This design was run with modified .lib files in place of the original ASAP7 PDK's. Gate delays, capacitances and power were changed (see the excerpt below), so these are not the results of the original ASAP7. The PDK's .lef, .gds and wire RC files are unchanged.

### config.mk
export PLATFORM = asap7
export DESIGN_NAME = mula_sequencer
export DESIGN_NICKNAME = d
export VERILOG_FILES = /design/src/rtl/mula_sequencer.sv
export SDC_FILE = /design/constraint.sdc
export NUM_CORES = 1
export LEC_CHECK = 0
export ABC_AREA = 1
export BUFFER_PORTS_ARGS = -buffer_cell BUFx2_ASAP7_75t_R
export CAP_MARGIN = 20
export CELL_PAD_IN_SITES_DETAIL_PLACEMENT = 0
export CELL_PAD_IN_SITES_GLOBAL_PLACEMENT = 2
export CORE_ASPECT_RATIO = 1.4
export CORE_UTILIZATION = 39
export CORNER = TC
export DETAILED_ROUTE_END_ITERATION = 10
export GPL_ROUTABILITY_DRIVEN = 0
export PLACE_DENSITY = 0.92
export REMOVE_ABC_BUFFERS = 1
export SLEW_MARGIN = 10
export SYNTH_ARGS = -nofsm -noshare
export SYNTH_HDL_FRONTEND = slang
export SYNTH_SLANG_ARGS = --single-unit
export TC_NLDM_LIB_FILES = /design/modified/asap7sc7p5t_AO_RVT_TT_nldm_211120.lib /design/modified/asap7sc7p5t_INVBUF_RVT_TT_nldm_220122.lib /design/modified/asap7sc7p5t_OA_RVT_TT_nldm_211120.lib /design/modified/asap7sc7p5t_SIMPLE_RVT_TT_nldm_211120.lib /design/modified/asap7sc7p5t_SEQ_RVT_TT_nldm_220123.lib
### constraint.sdc
# times in ps, capacitances in fF
create_clock -name i_clk -period 328 [get_ports i_clk]
set_input_delay 65.6 -clock i_clk [delete_from_list [all_inputs] [get_ports i_clk]]
set_output_delay 65.6 -clock i_clk [all_outputs]
set_load 0.5 [all_outputs]
### src/rtl/mula_sequencer.sv
// Multi-cycle MULA sequencer: iterative shift-add unsigned multiply, then adds the
// 2*WIDTH-bit product into the Hi:Lo accumulator while stalling the pipeline.
module mula_sequencer #(
  parameter int unsigned WIDTH      = 32,
  parameter bit          EARLY_TERM = 1'b1
) (
  input  logic             i_clk,
  input  logic             i_reset,
  input  logic             i_start,
  input  logic [WIDTH-1:0] i_op_a,
  input  logic [WIDTH-1:0] i_op_b,
  input  logic             i_flush,
  input  logic             i_clear_acc,
  output logic             o_stall,
  output logic             o_busy,
  output logic             o_done,
  output logic [WIDTH-1:0] o_hi,
  output logic [WIDTH-1:0] o_lo
);

  localparam int unsigned CntW = (WIDTH > 1) ? $clog2(WIDTH) : 1;

  typedef enum logic [1:0] {StIdle, StMul, StAcc, StDone} state_e;

  state_e               r_state, w_state_d;
  logic [2*WIDTH-1:0]   r_areg, w_areg_d;
  logic [WIDTH-1:0]     r_breg, w_breg_d;
  logic [2*WIDTH-1:0]   r_prod, w_prod_d;
  logic [CntW-1:0]      r_cnt, w_cnt_d;
  logic [2*WIDTH-1:0]   r_acc, w_acc_d;
  logic [WIDTH-1:0]     w_breg_shr;
  logic                 w_mul_last;

  assign w_breg_shr = r_breg >> 1;
  // Last iteration: counter exhausted, or no multiplier bits left to consume.
  assign w_mul_last = (r_cnt == CntW'(WIDTH - 1)) || (EARLY_TERM && (w_breg_shr == '0));

  always_comb begin
    w_state_d = r_state;
    w_areg_d  = r_areg;
    w_breg_d  = r_breg;
    w_prod_d  = r_prod;
    w_cnt_d   = r_cnt;
    w_acc_d   = r_acc;
    o_stall   = 1'b0;
    o_busy    = 1'b0;
    o_done    = 1'b0;

    unique case (r_state)
      StIdle: begin
        o_stall = i_start && !i_flush;
        if (i_clear_acc) begin
          w_acc_d = '0;
        end
        if (i_start && !i_flush) begin
          w_areg_d  = {{WIDTH{1'b0}}, i_op_a};
          w_breg_d  = i_op_b;
          w_prod_d  = '0;
          w_cnt_d   = '0;
          w_state_d = StMul;
        end
      end
      StMul: begin
        o_stall = 1'b1;
        o_busy  = 1'b1;
        if (i_flush) begin
          w_state_d = StIdle;
        end else begin
          if (r_breg[0]) begin
            w_prod_d = r_prod + r_areg;
          end
          w_areg_d = r_areg << 1;
          w_breg_d = w_breg_shr;
          w_cnt_d  = r_cnt + 1'b1;
          if (w_mul_last) begin
            w_state_d = StAcc;
          end
        end
      end
      StAcc: begin
        o_stall = 1'b1;
        o_busy  = 1'b1;
        if (i_flush) begin
          w_state_d = StIdle;
        end else begin
          w_acc_d   = r_acc + r_prod;
          w_state_d = StDone;
        end
      end
      StDone: begin
        // The MULA instruction still sits in EX here, so Start is not a new request.
        o_done    = 1'b1;
        w_state_d = StIdle;
      end
      default: begin
        w_state_d = StIdle;
      end
    endcase
  end

  always_ff @(posedge i_clk) begin
    if (i_reset) begin
      r_state <= StIdle;
      r_areg  <= '0;
      r_breg  <= '0;
      r_prod  <= '0;
      r_cnt   <= '0;
      r_acc   <= '0;
    end else begin
      r_state <= w_state_d;
      r_areg  <= w_areg_d;
      r_breg  <= w_breg_d;
      r_prod  <= w_prod_d;
      r_cnt   <= w_cnt_d;
      r_acc   <= w_acc_d;
    end
  end

  assign o_hi = r_acc[2*WIDTH-1:WIDTH];
  assign o_lo = r_acc[WIDTH-1:0];

endmodule

### asap7_excerpts/config.mk
# Some lines of asap7/config.mk
# A value set with ?= is a default, which the design's own settings replace.
export DONT_USE_CELLS          = *x1p*_ASAP7* *xp*_ASAP7*
export DONT_USE_CELLS          += SDF* ICG*
export IO_PLACER_H             ?= M4
export IO_PLACER_V             ?= M5
export MIN_ROUTING_LAYER       ?= M2
export MIN_CLK_ROUTING_LAYER   ?= M4
export MAX_ROUTING_LAYER       ?= M7
### asap7_excerpts/tech.lef
# Some lines of asap7/lef/asap7_tech_1x_201209.lef
LAYER M2
  TYPE ROUTING ;
  DIRECTION HORIZONTAL ;
  WIDTH 0.018 ;
  PITCH 0.045 0.036 ;
END M2
LAYER M3
  TYPE ROUTING ;
  DIRECTION VERTICAL ;
  PITCH 0.036 ;
  WIDTH 0.018 ;
END M3
LAYER M4
  TYPE ROUTING ;
  DIRECTION HORIZONTAL ;
  PITCH 0.048 ;
  WIDTH 0.024 ;
END M4
LAYER M5
  TYPE ROUTING ;
  DIRECTION VERTICAL ;
  PITCH 0.048 ;
  WIDTH 0.024 ;
END M5
LAYER M6
  TYPE ROUTING ;
  DIRECTION HORIZONTAL ;
  PITCH 0.064 ;
  WIDTH 0.032 ;
END M6
LAYER M7
  TYPE ROUTING ;
  DIRECTION VERTICAL ;
  PITCH 0.064 ;
  WIDTH 0.032 ;
  TYPE ROUTING ;
  DIRECTION VERTICAL ;
END M7
# Some lines of asap7/lef/asap7sc7p5t_28_R_1x_220121a.lef
SITE asap7sc7p5t
  CLASS CORE ;
  SIZE 0.054 BY 0.270 ;
END asap7sc7p5t
### asap7_excerpts/setRC.tcl
# Some lines of asap7/setRC.tcl
# Resistance in kohm and capacitance in fF, per um of wire. Final timing uses extracted values instead.
set_layer_rc -layer M2 -resistance 4.62311E-02 -capacitance 1.84542E-01
set_layer_rc -layer M3 -resistance 3.63251E-02 -capacitance 1.53955E-01
set_layer_rc -layer M4 -resistance 2.03083E-02 -capacitance 1.89434E-01
set_layer_rc -layer M5 -resistance 1.93005E-02 -capacitance 1.71593E-01
set_layer_rc -layer M6 -resistance 1.18619E-02 -capacitance 1.76146E-01
set_layer_rc -layer M7 -resistance 1.25311E-02 -capacitance 1.47030E-01
set_wire_rc -signal -resistance 3.23151E-02 -capacitance 1.73323E-01
set_wire_rc -clock -resistance 5.13971E-02 -capacitance 1.44549E-01
### asap7_excerpts/modified/cells.lib
/* Modified .lib (not the original ASAP7 values) */
/* An excerpt, not the whole library; the values are the modified ones that the flow read. Cells:
   for some kinds of gate, the type with the most total area after synthesis of run 1. It also
   covers part of the worst setup path after synthesis of run 1. Delay tables are given for some
   arcs of that path, cut to the rows and columns near its slews and loads. Where several tables fit
   an arc's edges, the slowest sets its delay; tables that set no delay on this path are left out.
   Further tables are examples, with their first few index points only. All files have the units and
   conditions of the first. Other cells, attributes and tables are omitted. */
/* /design/modified/asap7sc7p5t_AO_RVT_TT_nldm_211120.lib (modified) */
library (asap7sc7p5t_AO_RVT_TT_nldm_211120) {
  delay_model : table_lookup;
  capacitive_load_unit (1,ff);
  leakage_power_unit : "1pW";
  time_unit : "1ps";
  voltage_unit : "1V";
  input_threshold_pct_fall : 50;
  input_threshold_pct_rise : 50;
  nom_voltage : 0.7;
  output_threshold_pct_fall : 50;
  output_threshold_pct_rise : 50;
  slew_lower_threshold_pct_fall : 10;
  slew_lower_threshold_pct_rise : 10;
  slew_upper_threshold_pct_fall : 90;
  slew_upper_threshold_pct_rise : 90;
  lu_table_template (delay_template_7x7_x1) {
    variable_1 : input_net_transition;
    variable_2 : total_output_net_capacitance;
  }
  power_lut_template (power_template_7x7_x1) {
    variable_1 : input_transition_time;
    variable_2 : total_output_net_capacitance;
  }
  cell (AO21x1_ASAP7_75t_R) {
    area : 0.08748;
    pin (Y) {
      direction : output;
      function : "(A1 * A2) + (B)";
      timing () {
        related_pin : "A1";
        timing_sense : positive_unate;
        timing_type : combinational;
        cell_fall (delay_template_7x7_x1) {
          index_1 ("10, 20");
          index_2 ("1.44, 2.88");
          values ( \
            "15.9787, 19.4561", \
            "18.1218, 21.6012" \
          );
        }
      }
    }
    pin (A1) {
      direction : input;
      capacitance : 0.533784;
    }
    pin (A2) {
      direction : input;
      capacitance : 0.547219;
    }
    pin (B) {
      direction : input;
      capacitance : 0.547908;
    }
  }
  cell (AOI21x1_ASAP7_75t_R) {
    area : 0.11664;
    leakage_power () {
      value : 52.0532;
    }
    pin (Y) {
      direction : output;
      function : "(!A1 * !B) + (!A2 * !B)";
      timing () {
        related_pin : "A2";
        timing_sense : negative_unate;
        timing_type : combinational;
        cell_rise (delay_template_7x7_x1) {
          index_1 ("5, 10");
          index_2 ("0.36, 0.72, 1.44");
          values ( \
            "5.81874, 6.76724, 8.63445", \
            "6.7353, 7.6723, 9.56254" \
          );
        }
      }
      timing () {
        related_pin : "B";
        timing_sense : negative_unate;
        timing_type : combinational;
        when : "(A1 * !A2)";
        cell_fall (delay_template_7x7_x1) {
          index_1 ("40, 80, 160");
          index_2 ("1.44, 2.88, 5.76");
          values ( \
            "11.6814, 15.2849, 20.9718", \
            "15.5547, 20.5347, 28.1734", \
            "20.7816, 27.5573, 37.9915" \
          );
        }
      }
      internal_power () {
        related_pin : "B";
        when : "(!A1 * !A2)";
        rise_power (power_template_7x7_x1) {
          index_1 ("5, 10, 20");
          index_2 ("0.36, 0.72, 1.44");
          values ( \
            "0.243511, 0.2473, 0.251923", \
            "0.237996, 0.242708, 0.246972", \
            "0.237744, 0.237685, 0.239165" \
          );
        }
      }
    }
    pin (A1) {
      direction : input;
      capacitance : 1.06802;
    }
    pin (A2) {
      direction : input;
      capacitance : 0.924757;
    }
    pin (B) {
      direction : input;
      capacitance : 1.089;
    }
  }
}
/* /design/modified/asap7sc7p5t_INVBUF_RVT_TT_nldm_220122.lib (modified) */
library (asap7sc7p5t_INVBUF_RVT_TT_nldm_211120) {
  lu_table_template (delay_template_7x7_x1) {
    variable_1 : input_net_transition;
    variable_2 : total_output_net_capacitance;
  }
  cell (BUFx2_ASAP7_75t_R) {
    area : 0.0729;
    leakage_power () {
      value : 70.9415;
    }
    pin (Y) {
      direction : output;
      function : "A";
      timing () {
        related_pin : "A";
        timing_sense : positive_unate;
        timing_type : combinational;
        cell_rise (delay_template_7x7_x1) {
          index_1 ("5, 10");
          index_2 ("1.44, 2.88, 5.76");
          values ( \
            "14.2255, 17.0106, 22.0294", \
            "15.7187, 18.4453, 23.5561" \
          );
        }
      }
    }
    pin (A) {
      direction : input;
      capacitance : 0.475508;
    }
  }
  cell (INVx1_ASAP7_75t_R) {
    area : 0.04374;
    leakage_power () {
      value : 20.9751;
    }
    pin (Y) {
      direction : output;
      function : "!A";
    }
    pin (A) {
      direction : input;
      capacitance : 0.440149;
    }
  }
  cell (INVx2_ASAP7_75t_R) {
    area : 0.05832;
    pin (Y) {
      direction : output;
      function : "!A";
      timing () {
        related_pin : "A";
        timing_sense : negative_unate;
        timing_type : combinational;
        cell_fall (delay_template_7x7_x1) {
          index_1 ("40, 80");
          index_2 ("2.88, 5.76");
          values ( \
            "15.72, 22.0507", \
            "20.8446, 29.7029" \
          );
        }
      }
    }
    pin (A) {
      direction : input;
      capacitance : 0.846895;
    }
  }
}
/* /design/modified/asap7sc7p5t_OA_RVT_TT_nldm_211120.lib (modified) */
library (asap7sc7p5t_OA_RVT_TT_nldm_211120) {
  lu_table_template (delay_template_7x7_x1) {
    variable_1 : input_net_transition;
    variable_2 : total_output_net_capacitance;
  }
  cell (OAI21x1_ASAP7_75t_R) {
    area : 0.11664;
    leakage_power () {
      value : 61.6374;
    }
    pin (Y) {
      direction : output;
      function : "(!A1 * !A2) + (!B)";
      timing () {
        related_pin : "A1";
        timing_sense : negative_unate;
        timing_type : combinational;
        cell_rise (delay_template_7x7_x1) {
          index_1 ("5, 10");
          index_2 ("0.72, 1.44, 2.88");
          values ( \
            "11.0548, 14.1041, 20.1558", \
            "12.678, 15.7579, 21.8478" \
          );
        }
      }
    }
    pin (A1) {
      direction : input;
      capacitance : 0.94554;
    }
    pin (A2) {
      direction : input;
      capacitance : 0.809622;
    }
    pin (B) {
      direction : input;
      capacitance : 1.06309;
    }
  }
}
/* /design/modified/asap7sc7p5t_SIMPLE_RVT_TT_nldm_211120.lib (modified) */
library (asap7sc7p5t_SIMPLE_RVT_TT_nldm_211120) {
  lu_table_template (delay_template_7x7_x1) {
    variable_1 : input_net_transition;
    variable_2 : total_output_net_capacitance;
  }
  power_lut_template (power_template_7x7_x1) {
    variable_1 : input_transition_time;
    variable_2 : total_output_net_capacitance;
  }
  cell (AND2x2_ASAP7_75t_R) {
    area : 0.08748;
    leakage_power () {
      value : 115.335;
    }
    pin (Y) {
      direction : output;
      function : "(A * B)";
      timing () {
        related_pin : "A";
        timing_sense : positive_unate;
        timing_type : combinational;
        cell_rise (delay_template_7x7_x1) {
          index_1 ("5, 10");
          index_2 ("1.44, 2.88");
          values ( \
            "22.7611, 26.9582", \
            "24.1799, 28.3643" \
          );
        }
      }
    }
    pin (A) {
      direction : input;
      capacitance : 0.463993;
    }
    pin (B) {
      direction : input;
      capacitance : 0.505269;
    }
  }
  cell (FAx1_ASAP7_75t_R) {
    area : 0.20412;
    leakage_power () {
      value : 93.3632;
    }
    pin (CON) {
      direction : output;
      function : "(!A * !B) + (!A * !CI) + (!B * !CI)";
      timing () {
        related_pin : "B";
        timing_sense : negative_unate;
        timing_type : combinational;
        when : "(!A * CI)";
        cell_rise (delay_template_7x7_x1) {
          index_1 ("10, 20, 40, 80");
          index_2 ("1.44, 2.88");
          values ( \
            "23.9634, 33.7852", \
            "26.7101, 36.5376", \
            "32.1545, 41.9834", \
            "41.9559, 53.4659" \
          );
        }
      }
    }
    pin (SN) {
      direction : output;
      function : "(A * B * !CI) + (A * !B * CI) + (!A * B * CI) + (!A * !B * !CI)";
    }
    pin (A) {
      direction : input;
      capacitance : 1.38849;
    }
    pin (B) {
      direction : input;
      capacitance : 1.5175;
    }
    pin (CI) {
      direction : input;
      capacitance : 1.13579;
    }
  }
  cell (NAND2x1_ASAP7_75t_R) {
    area : 0.08748;
    leakage_power () {
      value : 49.2672;
    }
    pin (Y) {
      direction : output;
      function : "(!A) + (!B)";
      timing () {
        related_pin : "A";
        timing_sense : negative_unate;
        timing_type : combinational;
        cell_rise (delay_template_7x7_x1) {
          index_1 ("10, 20");
          index_2 ("0.72, 1.44, 2.88");
          values ( \
            "7.7392, 9.69856, 13.3864", \
            "10.0804, 12.0029, 15.7364" \
          );
        }
      }
      internal_power () {
        related_pin : "B";
        rise_power (power_template_7x7_x1) {
          index_1 ("5, 10");
          index_2 ("0.72, 1.44, 2.88");
          values ( \
            "0.131849, 0.137093, 0.141341", \
            "0.126662, 0.130771, 0.135524" \
          );
        }
      }
    }
    pin (A) {
      direction : input;
      capacitance : 0.881263;
    }
    pin (B) {
      direction : input;
      capacitance : 0.881395;
    }
  }
  cell (NOR2x1_ASAP7_75t_R) {
    area : 0.08748;
    leakage_power () {
      value : 32.0045;
    }
    pin (Y) {
      direction : output;
      function : "(!A * !B)";
      timing () {
        related_pin : "A";
        timing_sense : negative_unate;
        timing_type : combinational;
        cell_rise (delay_template_7x7_x1) {
          index_1 ("5, 10, 20");
          index_2 ("0.72, 1.44");
          values ( \
            "8.26157, 10.759", \
            "9.60001, 12.1172", \
            "11.7251, 14.526" \
          );
        }
      }
    }
    pin (A) {
      direction : input;
      capacitance : 1.0314;
    }
    pin (B) {
      direction : input;
      capacitance : 1.0477;
    }
  }
  cell (OR3x1_ASAP7_75t_R) {
    area : 0.08748;
    leakage_power () {
      value : 44.4539;
    }
    pin (Y) {
      direction : output;
      function : "(A) + (B) + (C)";
      timing () {
        related_pin : "A";
        timing_sense : positive_unate;
        timing_type : combinational;
        cell_rise (delay_template_7x7_x1) {
          index_1 ("5, 10, 20");
          index_2 ("0.72, 1.44");
          values ( \
            "11.9742, 14.7285", \
            "13.4824, 16.2314", \
            "16.0699, 18.8256" \
          );
        }
      }
    }
    pin (A) {
      direction : input;
      capacitance : 0.467292;
    }
    pin (B) {
      direction : input;
      capacitance : 0.436919;
    }
    pin (C) {
      direction : input;
      capacitance : 0.437145;
    }
  }
  cell (XOR2x2_ASAP7_75t_R) {
    area : 0.16038;
    leakage_power () {
      value : 148.363;
    }
    pin (Y) {
      direction : output;
      function : "(A * !B) + (!A * B)";
      timing () {
        related_pin : "A";
        timing_sense : positive_unate;
        timing_type : combinational;
        when : "!B";
        cell_rise (delay_template_7x7_x1) {
          index_1 ("5, 10");
          index_2 ("1.44, 2.88, 5.76");
          values ( \
            "22.3974, 26.1959, 32.7059", \
            "23.5703, 27.3662, 33.8761" \
          );
        }
      }
    }
    pin (A) {
      direction : input;
      capacitance : 0.644586;
    }
    pin (B) {
      direction : input;
      capacitance : 0.680422;
    }
  }
}
/* /design/modified/asap7sc7p5t_SEQ_RVT_TT_nldm_220123.lib (modified) */
library (asap7sc7p5t_SEQ_RVT_TT_nldm_220123) {
  lu_table_template (delay_template_7x7) {
    variable_1 : input_net_transition;
    variable_2 : total_output_net_capacitance;
  }
  power_lut_template (passive_power_template_7x1) {
    variable_1 : input_transition_time;
  }
  cell (DFFHQNx1_ASAP7_75t_R) {
    area : 0.2916;
    leakage_power () {
      value : 94.1922;
    }
    pin (QN) {
      direction : output;
      function : "IQN";
      timing () {
        related_pin : "CLK";
        timing_sense : non_unate;
        timing_type : rising_edge;
        cell_rise (delay_template_7x7) {
          index_1 ("5, 10, 20");
          index_2 ("1.44, 2.88, 5.76");
          values ( \
            "48.653, 56.1132, 68.6223", \
            "50.2803, 57.7421, 70.2496", \
            "53.3444, 60.8054, 73.3139" \
          );
        }
      }
    }
    pin (CLK) {
      direction : input;
      capacitance : 0.356052;
      internal_power () {
        when : "(!D * !QN)";
        fall_power (passive_power_template_7x1) {
          index_1 ("5, 10, 20");
          values ( \
            "0.395948, 0.393579, 0.389509" \
          );
        }
      }
    }
    pin (D) {
      direction : input;
      capacitance : 0.419117;
    }
    ff (IQN,IQNN) {
      clocked_on : "CLK";
      next_state : "!D";
    }
  }
}
The following results are with the modified .lib, not the original.
---- Cells and area after synthesis of run 1, for the excerpt's cell types ----
instances and area
  library cell      count  total area (um2)
  NAND2x1           958    83.806
  DFFHQNx1          231    67.360
  AOI21x1           476    55.521
  INVx1             568    24.844
  NOR2x1            218    19.071
  AO21x1            189    16.534
  OAI21x1           90     10.498
  BUFx2             131    9.550
  AND2x2            102    8.923
  INVx2             113    6.590
  XOR2x2            9      1.443
  OR3x1             9      0.787
  FAx1              2      0.408
  other types (27)  513    67.199
  total             3609   372.534

---- Cell delays on the worst setup path before layout of run 1 ----
Ideal clock, no wire load.
start of the path
  kind .................................... register -> register
  launch clock arrival .................... 0.0 ps
arcs
  library cell  timing arc  transitions   slew at the input (ps)  output load (fF)  arc delay (ps)
  DFFHQNx1      CLK to QN   rise to rise  0.0                     4.19              60.2
  INVx2         A to Y      rise to fall  45.0                    4.80              20.8
  FAx1          B to CON    fall to rise  23.4                    1.62              28.9
  AOI21x1       B to Y      rise to fall  42.0                    2.44              14.4
  AO21x1        A1 to Y     fall to fall  16.2                    2.21              19.2
  NAND2x1       A to Y      fall to rise  12.8                    1.93              11.6
  NAND2x1       B to Y      rise to fall  15.5                    1.32              7.3
  NAND2x1       B to Y      fall to rise  8.6                     2.86              11.8
  AOI21x1       A1 to Y     rise to fall  20.4                    4.42              15.7
  NAND2x1       B to Y      fall to rise  22.2                    2.03              12.7
  NAND2x1       B to Y      rise to fall  15.8                    0.92              6.5
  AOI21x1       A2 to Y     fall to rise  7.3                     0.88              7.6
  NAND2x1       B to Y      rise to fall  13.9                    0.92              6.2
  AOI21x1       A2 to Y     fall to rise  7.0                     0.42              6.3
at the end point
  data arrival time ....................... 229.1 ps
  data required time ...................... 309.0 ps
  path slack .............................. 79.8 ps

The following results are with the modified .lib, not the original.
==> reports/metrics.yaml, run 1 <==
clockBufferDepth: 3
cp.required_ps: 262
ys.flop_type: "DFFHQNx1"
drt_iter0_markers: 484
p_comb_share_pct: 17.5
cpMaxStageDelayCell: "DFFHQNx1"
synth_area_leaders: "NAND2x1 (22%), DFFHQNx1 (18%), AOI21x1 (15%)"
clock-skew-final_ps: 8.766
io_buffers: 135
cp-start-kind: "flop"
grt_max_degree: 68
route.detailed.drc: 0
first_pass_iters: 4
placed_cells: 3962
grt_pass1_vias: 25880
switching_share_pct: 32.65
crit_arrival_ps: 250
start_util_pct: 39.19
max_freq_ghz: 3.173
die_w_um: 28.12
rows: 135
crit_type: "reg -> out"
diodes: 0
routed-via-count: 27840
final_cells: 3991
cts_hold_buf: 0
grt_util_m2_pct: 22.76
mostFrequentLayoutCell: "NAND2x1"
drive_gt1_share_pct: 20.45
mappedNetlistArea_sq_um: 372.5
synth_async_sr_flop_share_pct: 0
syn-instance-count: 3609
period_minus_slack_ps: 315.2
viasPerCell: 6.976
cp_max_fo: 41
status: "finished, final reports clean"
pwr-share-seq_pct: 44.1
reg2reg_from: "r_prod[1]$_SDFFE_PP0P_"
ys_seq_area_share_pct: 18.08
power_switching_uw: 456.6
syn_to_final_growth_pct: 4.935
avgSynthCellArea_sq_um: 0.1032
crit_path_end_kind: "output port"
path_clk_slew_ps: 14
final_cell_mix: "NAND2x1 (958), INVx1 (568), AOI21x1 (476), DFFHQNx1 (231), NOR2x1 (218)"
top_usage_layer: "M3"
final_net_count: 3715
leakagePower_uw: 0.1669
cts_tree: "built"
hp-class: "in -> reg"
cts_made_buffers: 16
worst_pin_slew_ps: 149.8
grt_use_m3_pct: 26.22
max_cap_violations: 0
die-height_um: 38.57
grt-ovfl-total: 0
crit_start: "r_state[0]$_SDFFE_PP0P_"
synth-seq-cells: 231
core_sq_um: 950.7
yosysTopAreaCellShare_pct: 22.50
hold_violations: 0
cp_cell_sequence: "NAND2x1, OR3x1, BUFx10, INVx1, OR3x1, BUFx2"
slew_headroom_pct: 53.18
wire_per_inst_um: 2.508
antenna_left: 0
hp-start: "i_reset"
crit_family: "flip-flops"
dp_hpwl_um: 8545
p_int_uw: 941.7
drt-total-wl_um: 10010
yosys.cell_types.count: 40
grt_pass1_wl_um: 14650
timing.hold.ws_ps: 24.33
finalSetupViolations: 0
slew_viol_final: 0
rsz0062_at_grt: "false"
die-area_sq_mm: 0.001085
p_per_area_mw_per_mm2: 3577
cpPeakStageDelay_ps: 59
yosys_warnings: 1
gr-usage-m4_pct: 1.475
peakVddDrop_uv: 2444
ioPinCount: 136
grt_use_total_pct: 10.92
insertion_delay_ps: 71
cts_sinks: 231
critPathBufInv: 3
yosys.area.top_type: "NAND2x1"
htree_levels: 1
fin_crit_sh_pct: 96.09
crit_top_cell: "OR3x1"
cts_root_buf: "BUFx8"
p_clk_share_pct: 38.4
cell families after synthesis:
| group | share of synthesized area (%) |
|---|---|
| AND/OR/NAND/NOR | 39.74 |
| XOR/XNOR | 0.7945 |
| adder cells (fa/ha/maj) | 0.1800 |
| buffers and inverters | 12.92 |
| flip-flops | 18.08 |
| AO/OA/AOI/OAI | 28.29 |
power by group through the flow:
stage / combinational [uW] / sequential [uW] / clock (uW)
after floorplan: 181 / 630 / 0
after global placement: 244 / 633 / 0
after detailed placement: 245 / 633 / 0
after CTS: 245 / 618 / 545
after global routing: 257 / 618 / 569
final: 245 / 617 / 537
synth_stat cells (2+ instances only):
master,instances
NAND2x1,958
INVx1,568
AOI21x1,476
DFFHQNx1,231
NOR2x1,218
AO21x1,189
NAND2x2,134
BUFx2,131
INVx2,113
AND2x2,102
OAI21x1,90
OA211x2,63
AO221x1,62
NOR2x2,52
INVx3,42
NAND3x1,36
AO22x1,32
BUFx3,21
INVx4,15
AND4x1,9
OR3x1,9
XOR2x2,9
AND3x1,7
AND2x4,6
AOI211x1,4
AOI22x1,4
BUFx6f,4
XNOR2x2,4
OAI22x1,3
XOR2x1,3
FAx1,2
MAJx2,2
OA21x2,2
XNOR2x1,2
final timing paths:
check / slack, ps / to / depth (start not counted)
worst max-delay path: 13 / o_stall / 6
worst min-delay path: 24 / r_acc[13]$_SDFFE_PP0P_ / 2
worst max register to register: 45 / r_prod[56]$_SDFFE_PP0P_ / 13
worst min register to register: 53 / r_cnt[4]$_SDFFE_PP0P_ / 1
area by class of cell:
| type | instances | area, sq um |
|---|---|---|
| clock inverters | 6 | 0.8894 |
| flip-flops and latches | 231 | 67.36 |
| clock buffers | 21 | 5.919 |
| fillers | 5417 | 559.8 |
| inverters | 739 | 35.94 |
| repair buffers | 175 | 13.89 |
| multi-input cells | 2481 | 257.1 |
| well taps | 338 | 9.856 |
state kept, by name, summed over array words and instances (netlist names):
register and flops:
r_breg 32, r_areg 64, r_acc 64, r_state 2
r_prod 64, r_cnt 5
per-layer routing:
metal / wire length, um / part of all wire (%) / vias to the layer above
M1: - / - / 11230
M2: 3575 / 36 / 15470
M3: 5593 / 56 / 1012
M4: 639 / 6.4 / 136
M5: 200 / 2.0 / 0
M6: 0 / 0 / 0
M7: 0 / 0 / -
timing repair:
action                     in CTS  in global routing
setup endpoints to repair       1                  1
setup buffers                   2                  0
resized for setup               0                  2
metrics by stage:
stage	setup slack [ps]	TNS, ps	power [uW]	utilization [%]	area, sq um
2_1_floorplan	-355.0	-43286	811.4	-	360.3
3_3_place_gp	45.51	0	876.8	40.38	383.9
3_5_place_dp	44.76	0	877.2	40.38	383.9
4_1_cts	5.260	0	1409	41.11	390.9
5_1_grt	0.3670	0	1444	41.12	390.9
6_report	12.81	0	1398	41.12	390.9
Power figures use the tool's default switching activity.
==> inputs of run 2 (changes only) <==
PLACE_DENSITY = default   (was 0.92)
PLACE_DENSITY_LB_ADDON = 0.1   (was default)
The following results are with the modified .lib, not the original.
==> run 2 against run 1 <==
Against the previous run:
- combinational power hardly changed
- sequential share of layout area is 0.11 points lower
- setup slack improved by 3.9 ps
- cell area rose by 0.64%
- via count up 2.1%
- sequential power is essentially flat
- non-clock buffer count increased by 21
- first-iteration DRC count shrank 11%
- routed wire length increased by 12%
- largest power group unchanged
==> reports/metrics.yaml, run 2 (synthesis gave the netlist of run 1 again) <==
syn_to_final_growth_pct: 5.604  # was 4.935%
setup_ws_ps: 16.67  # was 12.81 ps
first_pass_iters: 4  # unchanged
grt_pass1_wl_um: 16150  # was 14,650 um
timing.hold.ws_ps: 15.54  # was 24.33 ps
num-fill-cells: 5399  # was 5,417
slew_viol_final: 0  # unchanged
insertion_delay_ps: 74  # was 71 ps
cts_hold_buf: 0  # unchanged
placed_cells: 3981  # was 3,962
drt-total-wl_um: 11220  # was 10,010 um
worstHoldEndpoint: "r_acc[9]$_SDFFE_PP0P_"  # was r_acc[13]$_SDFFE_PP0P_
fin_crit_sh_pct: 94.92  # was 96.09%
wl_m3_um: 6481  # was 5593 um
routed-via-count: 28440  # was 27,840
cts_tree: "built"  # unchanged
hold_violations: 0  # unchanged
crit_path_end_kind: "output port"  # unchanged
grt-ovfl-total: 0  # unchanged
switching_share_pct: 33.02  # was 32.65%
die-height_um: 38.57  # unchanged
hp-class: "in -> reg"  # unchanged
slew_headroom_pct: 36.04  # was 53.18%
cts_made_buffers: 17  # was 16
viasPerCell: 7.088  # was 6.976
grt_use_total_pct: 12.27  # was 10.92%
worstHoldPathCells: 2  # unchanged
dp_hpwl_um: 9519  # was 8545 um
route.detailed.drc: 0  # unchanged
diodes: 0  # unchanged
cp-start-kind: "flop"  # unchanged
reg2reg_from: "r_state[1]$_SDFFE_PP0P_"  # was r_prod[1]$_SDFFE_PP0P_
fin_total_pwr_uw: 1437  # was 1398 uW
reg2regPathDepth: 11  # was 13
crit_arrival_ps: 246  # was 250 ps
crit_type: "reg -> out"  # unchanged
path_clk_slew_ps: 12  # was 14 ps
final_cell_mix: "NAND2x1 (958), INVx1 (567), AOI21x1 (476), DFFHQNx1 (231), NOR2x1 (218)"  # was NAND2x1 (958), INVx1 (568), AOI21x1 (476), DFFHQNx1 (231), NOR2x1 (218)
clock-skew-final_ps: 7.217  # was 8.766 ps
cp_max_fo: 19  # was 41
die-area_sq_mm: 0.001085  # unchanged
cp.required_ps: 262  # about the same
io_buffers: 135  # unchanged
grt_pass1_vias: 26450  # was 25,880
rsz0062_at_grt: "false"  # unchanged
period_minus_slack_ps: 311.3  # was 315.2 ps
rows: 135  # unchanged
post-place-ws_ps: 31.47  # was 44.76 ps
start_util_pct: 39.19  # unchanged
wl_m2_um: 3950  # was 3575 um
mostFrequentLayoutCell: "NAND2x1"  # unchanged
pwr-share-seq_pct: 43.0  # was 44.1%
leakagePower_uw: 0.1700  # was 0.1669 uW
multi_input_area_sq_um: 257.1  # unchanged
dr_wl_m4_um: 535  # was 639 um
final_cells: 4012  # was 3,991
worst_pin_slew_ps: 204.7  # was 149.8 ps
seq_area_sq_um: 67.36  # unchanged
utilization_pct: 41.38  # was 41.12%
reg2reg_slack_ps: 21  # was 45 ps
drt_iter0_markers: 431  # was 484
status: "finished, final reports clean"  # unchanged
final_net_count: 3737  # was 3,715
die_w_um: 28.12  # unchanged
hp-start: "i_reset"  # unchanged
clockBufferDepth: 3  # unchanged
cts_root_buf: "BUFx8"  # unchanged
core_sq_um: 950.7  # unchanged
max_freq_ghz: 3.212  # was 3.173 GHz
p_comb_share_pct: 17.1  # was 17.5%
p_per_area_mw_per_mm2: 3652  # was 3577 mW/mm^2
p_clk_share_pct: 39.9  # was 38.4%
r2r_end: "r_prod[45]$_SDFFE_PP0P_"  # was r_prod[56]$_SDFFE_PP0P_
p_int_uw: 962.1  # was 941.7 uW
htree_levels: 1  # unchanged
antenna_left: 0  # unchanged
ioPinCount: 136  # unchanged
wire_per_inst_um: 2.798  # was 2.508 um
drive_gt1_share_pct: 20.93  # was 20.45%
power_switching_uw: 474.4  # was 456.6 uW
max_cap_violations: 0  # unchanged
peakVddDrop_uv: 2614  # was 2444 uV
biggestRegsByFlops: "r_acc x64, r_areg x64, r_prod x64"  # unchanged
finalSetupViolations: 0  # unchanged
grt_max_degree: 68  # unchanged
cts_sinks: 231  # unchanged
[run 2: worst max-delay path, cell delays in order (launching register included)]
cell	delay (ps)
DFFHQNx1	57
NAND2x1	12
OR3x1	23
BUFx6f	24
INVx1	13
OR3x1	25
BUFx2	16
[run 2: metrics by stage]
stage	TNS, ps	area (sq um)
2_1_floorplan	-43286	360.3
5_1_grt	0	393.4
4_1_cts	0	393.4
3_3_place_gp	0	385.7
3_5_place_dp	0	385.7
6_report	0	393.4
[run 2: how the worst max path moves through the flow]
stage | from | end | slack [ps]
detailed placement | r_state[0]$_SDFFE_PP0P_ | r_areg[14]$_SDFFE_PP0P_ | 31
global route | r_state[0]$_SDFFE_PP0P_ | o_stall | 3
floorplan | r_state[0]$_SDFFE_PP0P_ | r_prod[2]$_SDFFE_PP0P_ | -355
CTS | r_state[0]$_SDFFE_PP0P_ | o_stall | 1
global placement | r_prod[5]$_SDFFE_PP0P_ | r_prod[54]$_SDFFE_PP0P_ | 33
finish | r_state[0]$_SDFFE_PP0P_ | o_stall | 17
[run 2: metal layers]
layer  vias to the layer above  part of all wire [%]  global-route usage [%]
M7                           -                     0                       0
M6                           0                     0                       0
M4                         131                   4.8                   1.493
M3                         992                    58                   30.46
M1                       11270                     -                       -
M5                           0                   2.3                   1.992
M2                       16040                    35                   24.32
[run 2: cell type report]
cell class,instances,area share [%]
inverters,739,9.135
repair buffers,196,4.047
clock inverters,5,0.2335
clock buffers,22,1.616
flip-flops and latches,231,17.12
well taps,338,2.505
multi-input cells,2481,65.34
[run 2: what timing repair did]
action,CTS,global route
gates resized for setup,1,3
endpoints found under the hold margin,0,0
setup endpoints to repair,2,2
setup buffers,4,0
[run 2: power by group through the flow]
| stage | Combinational, uW | Sequential (uW) | Clock, uW |
|---|---|---|---|
| floorplan | 181 | 630 | 0 |
| global placement | 245 | 632 | 0 |
| detailed placement | 246 | 632 | 0 |
| CTS | 247 | 618 | 586 |
| global route | 260 | 617 | 610 |
| finish | 246 | 617 | 573 |
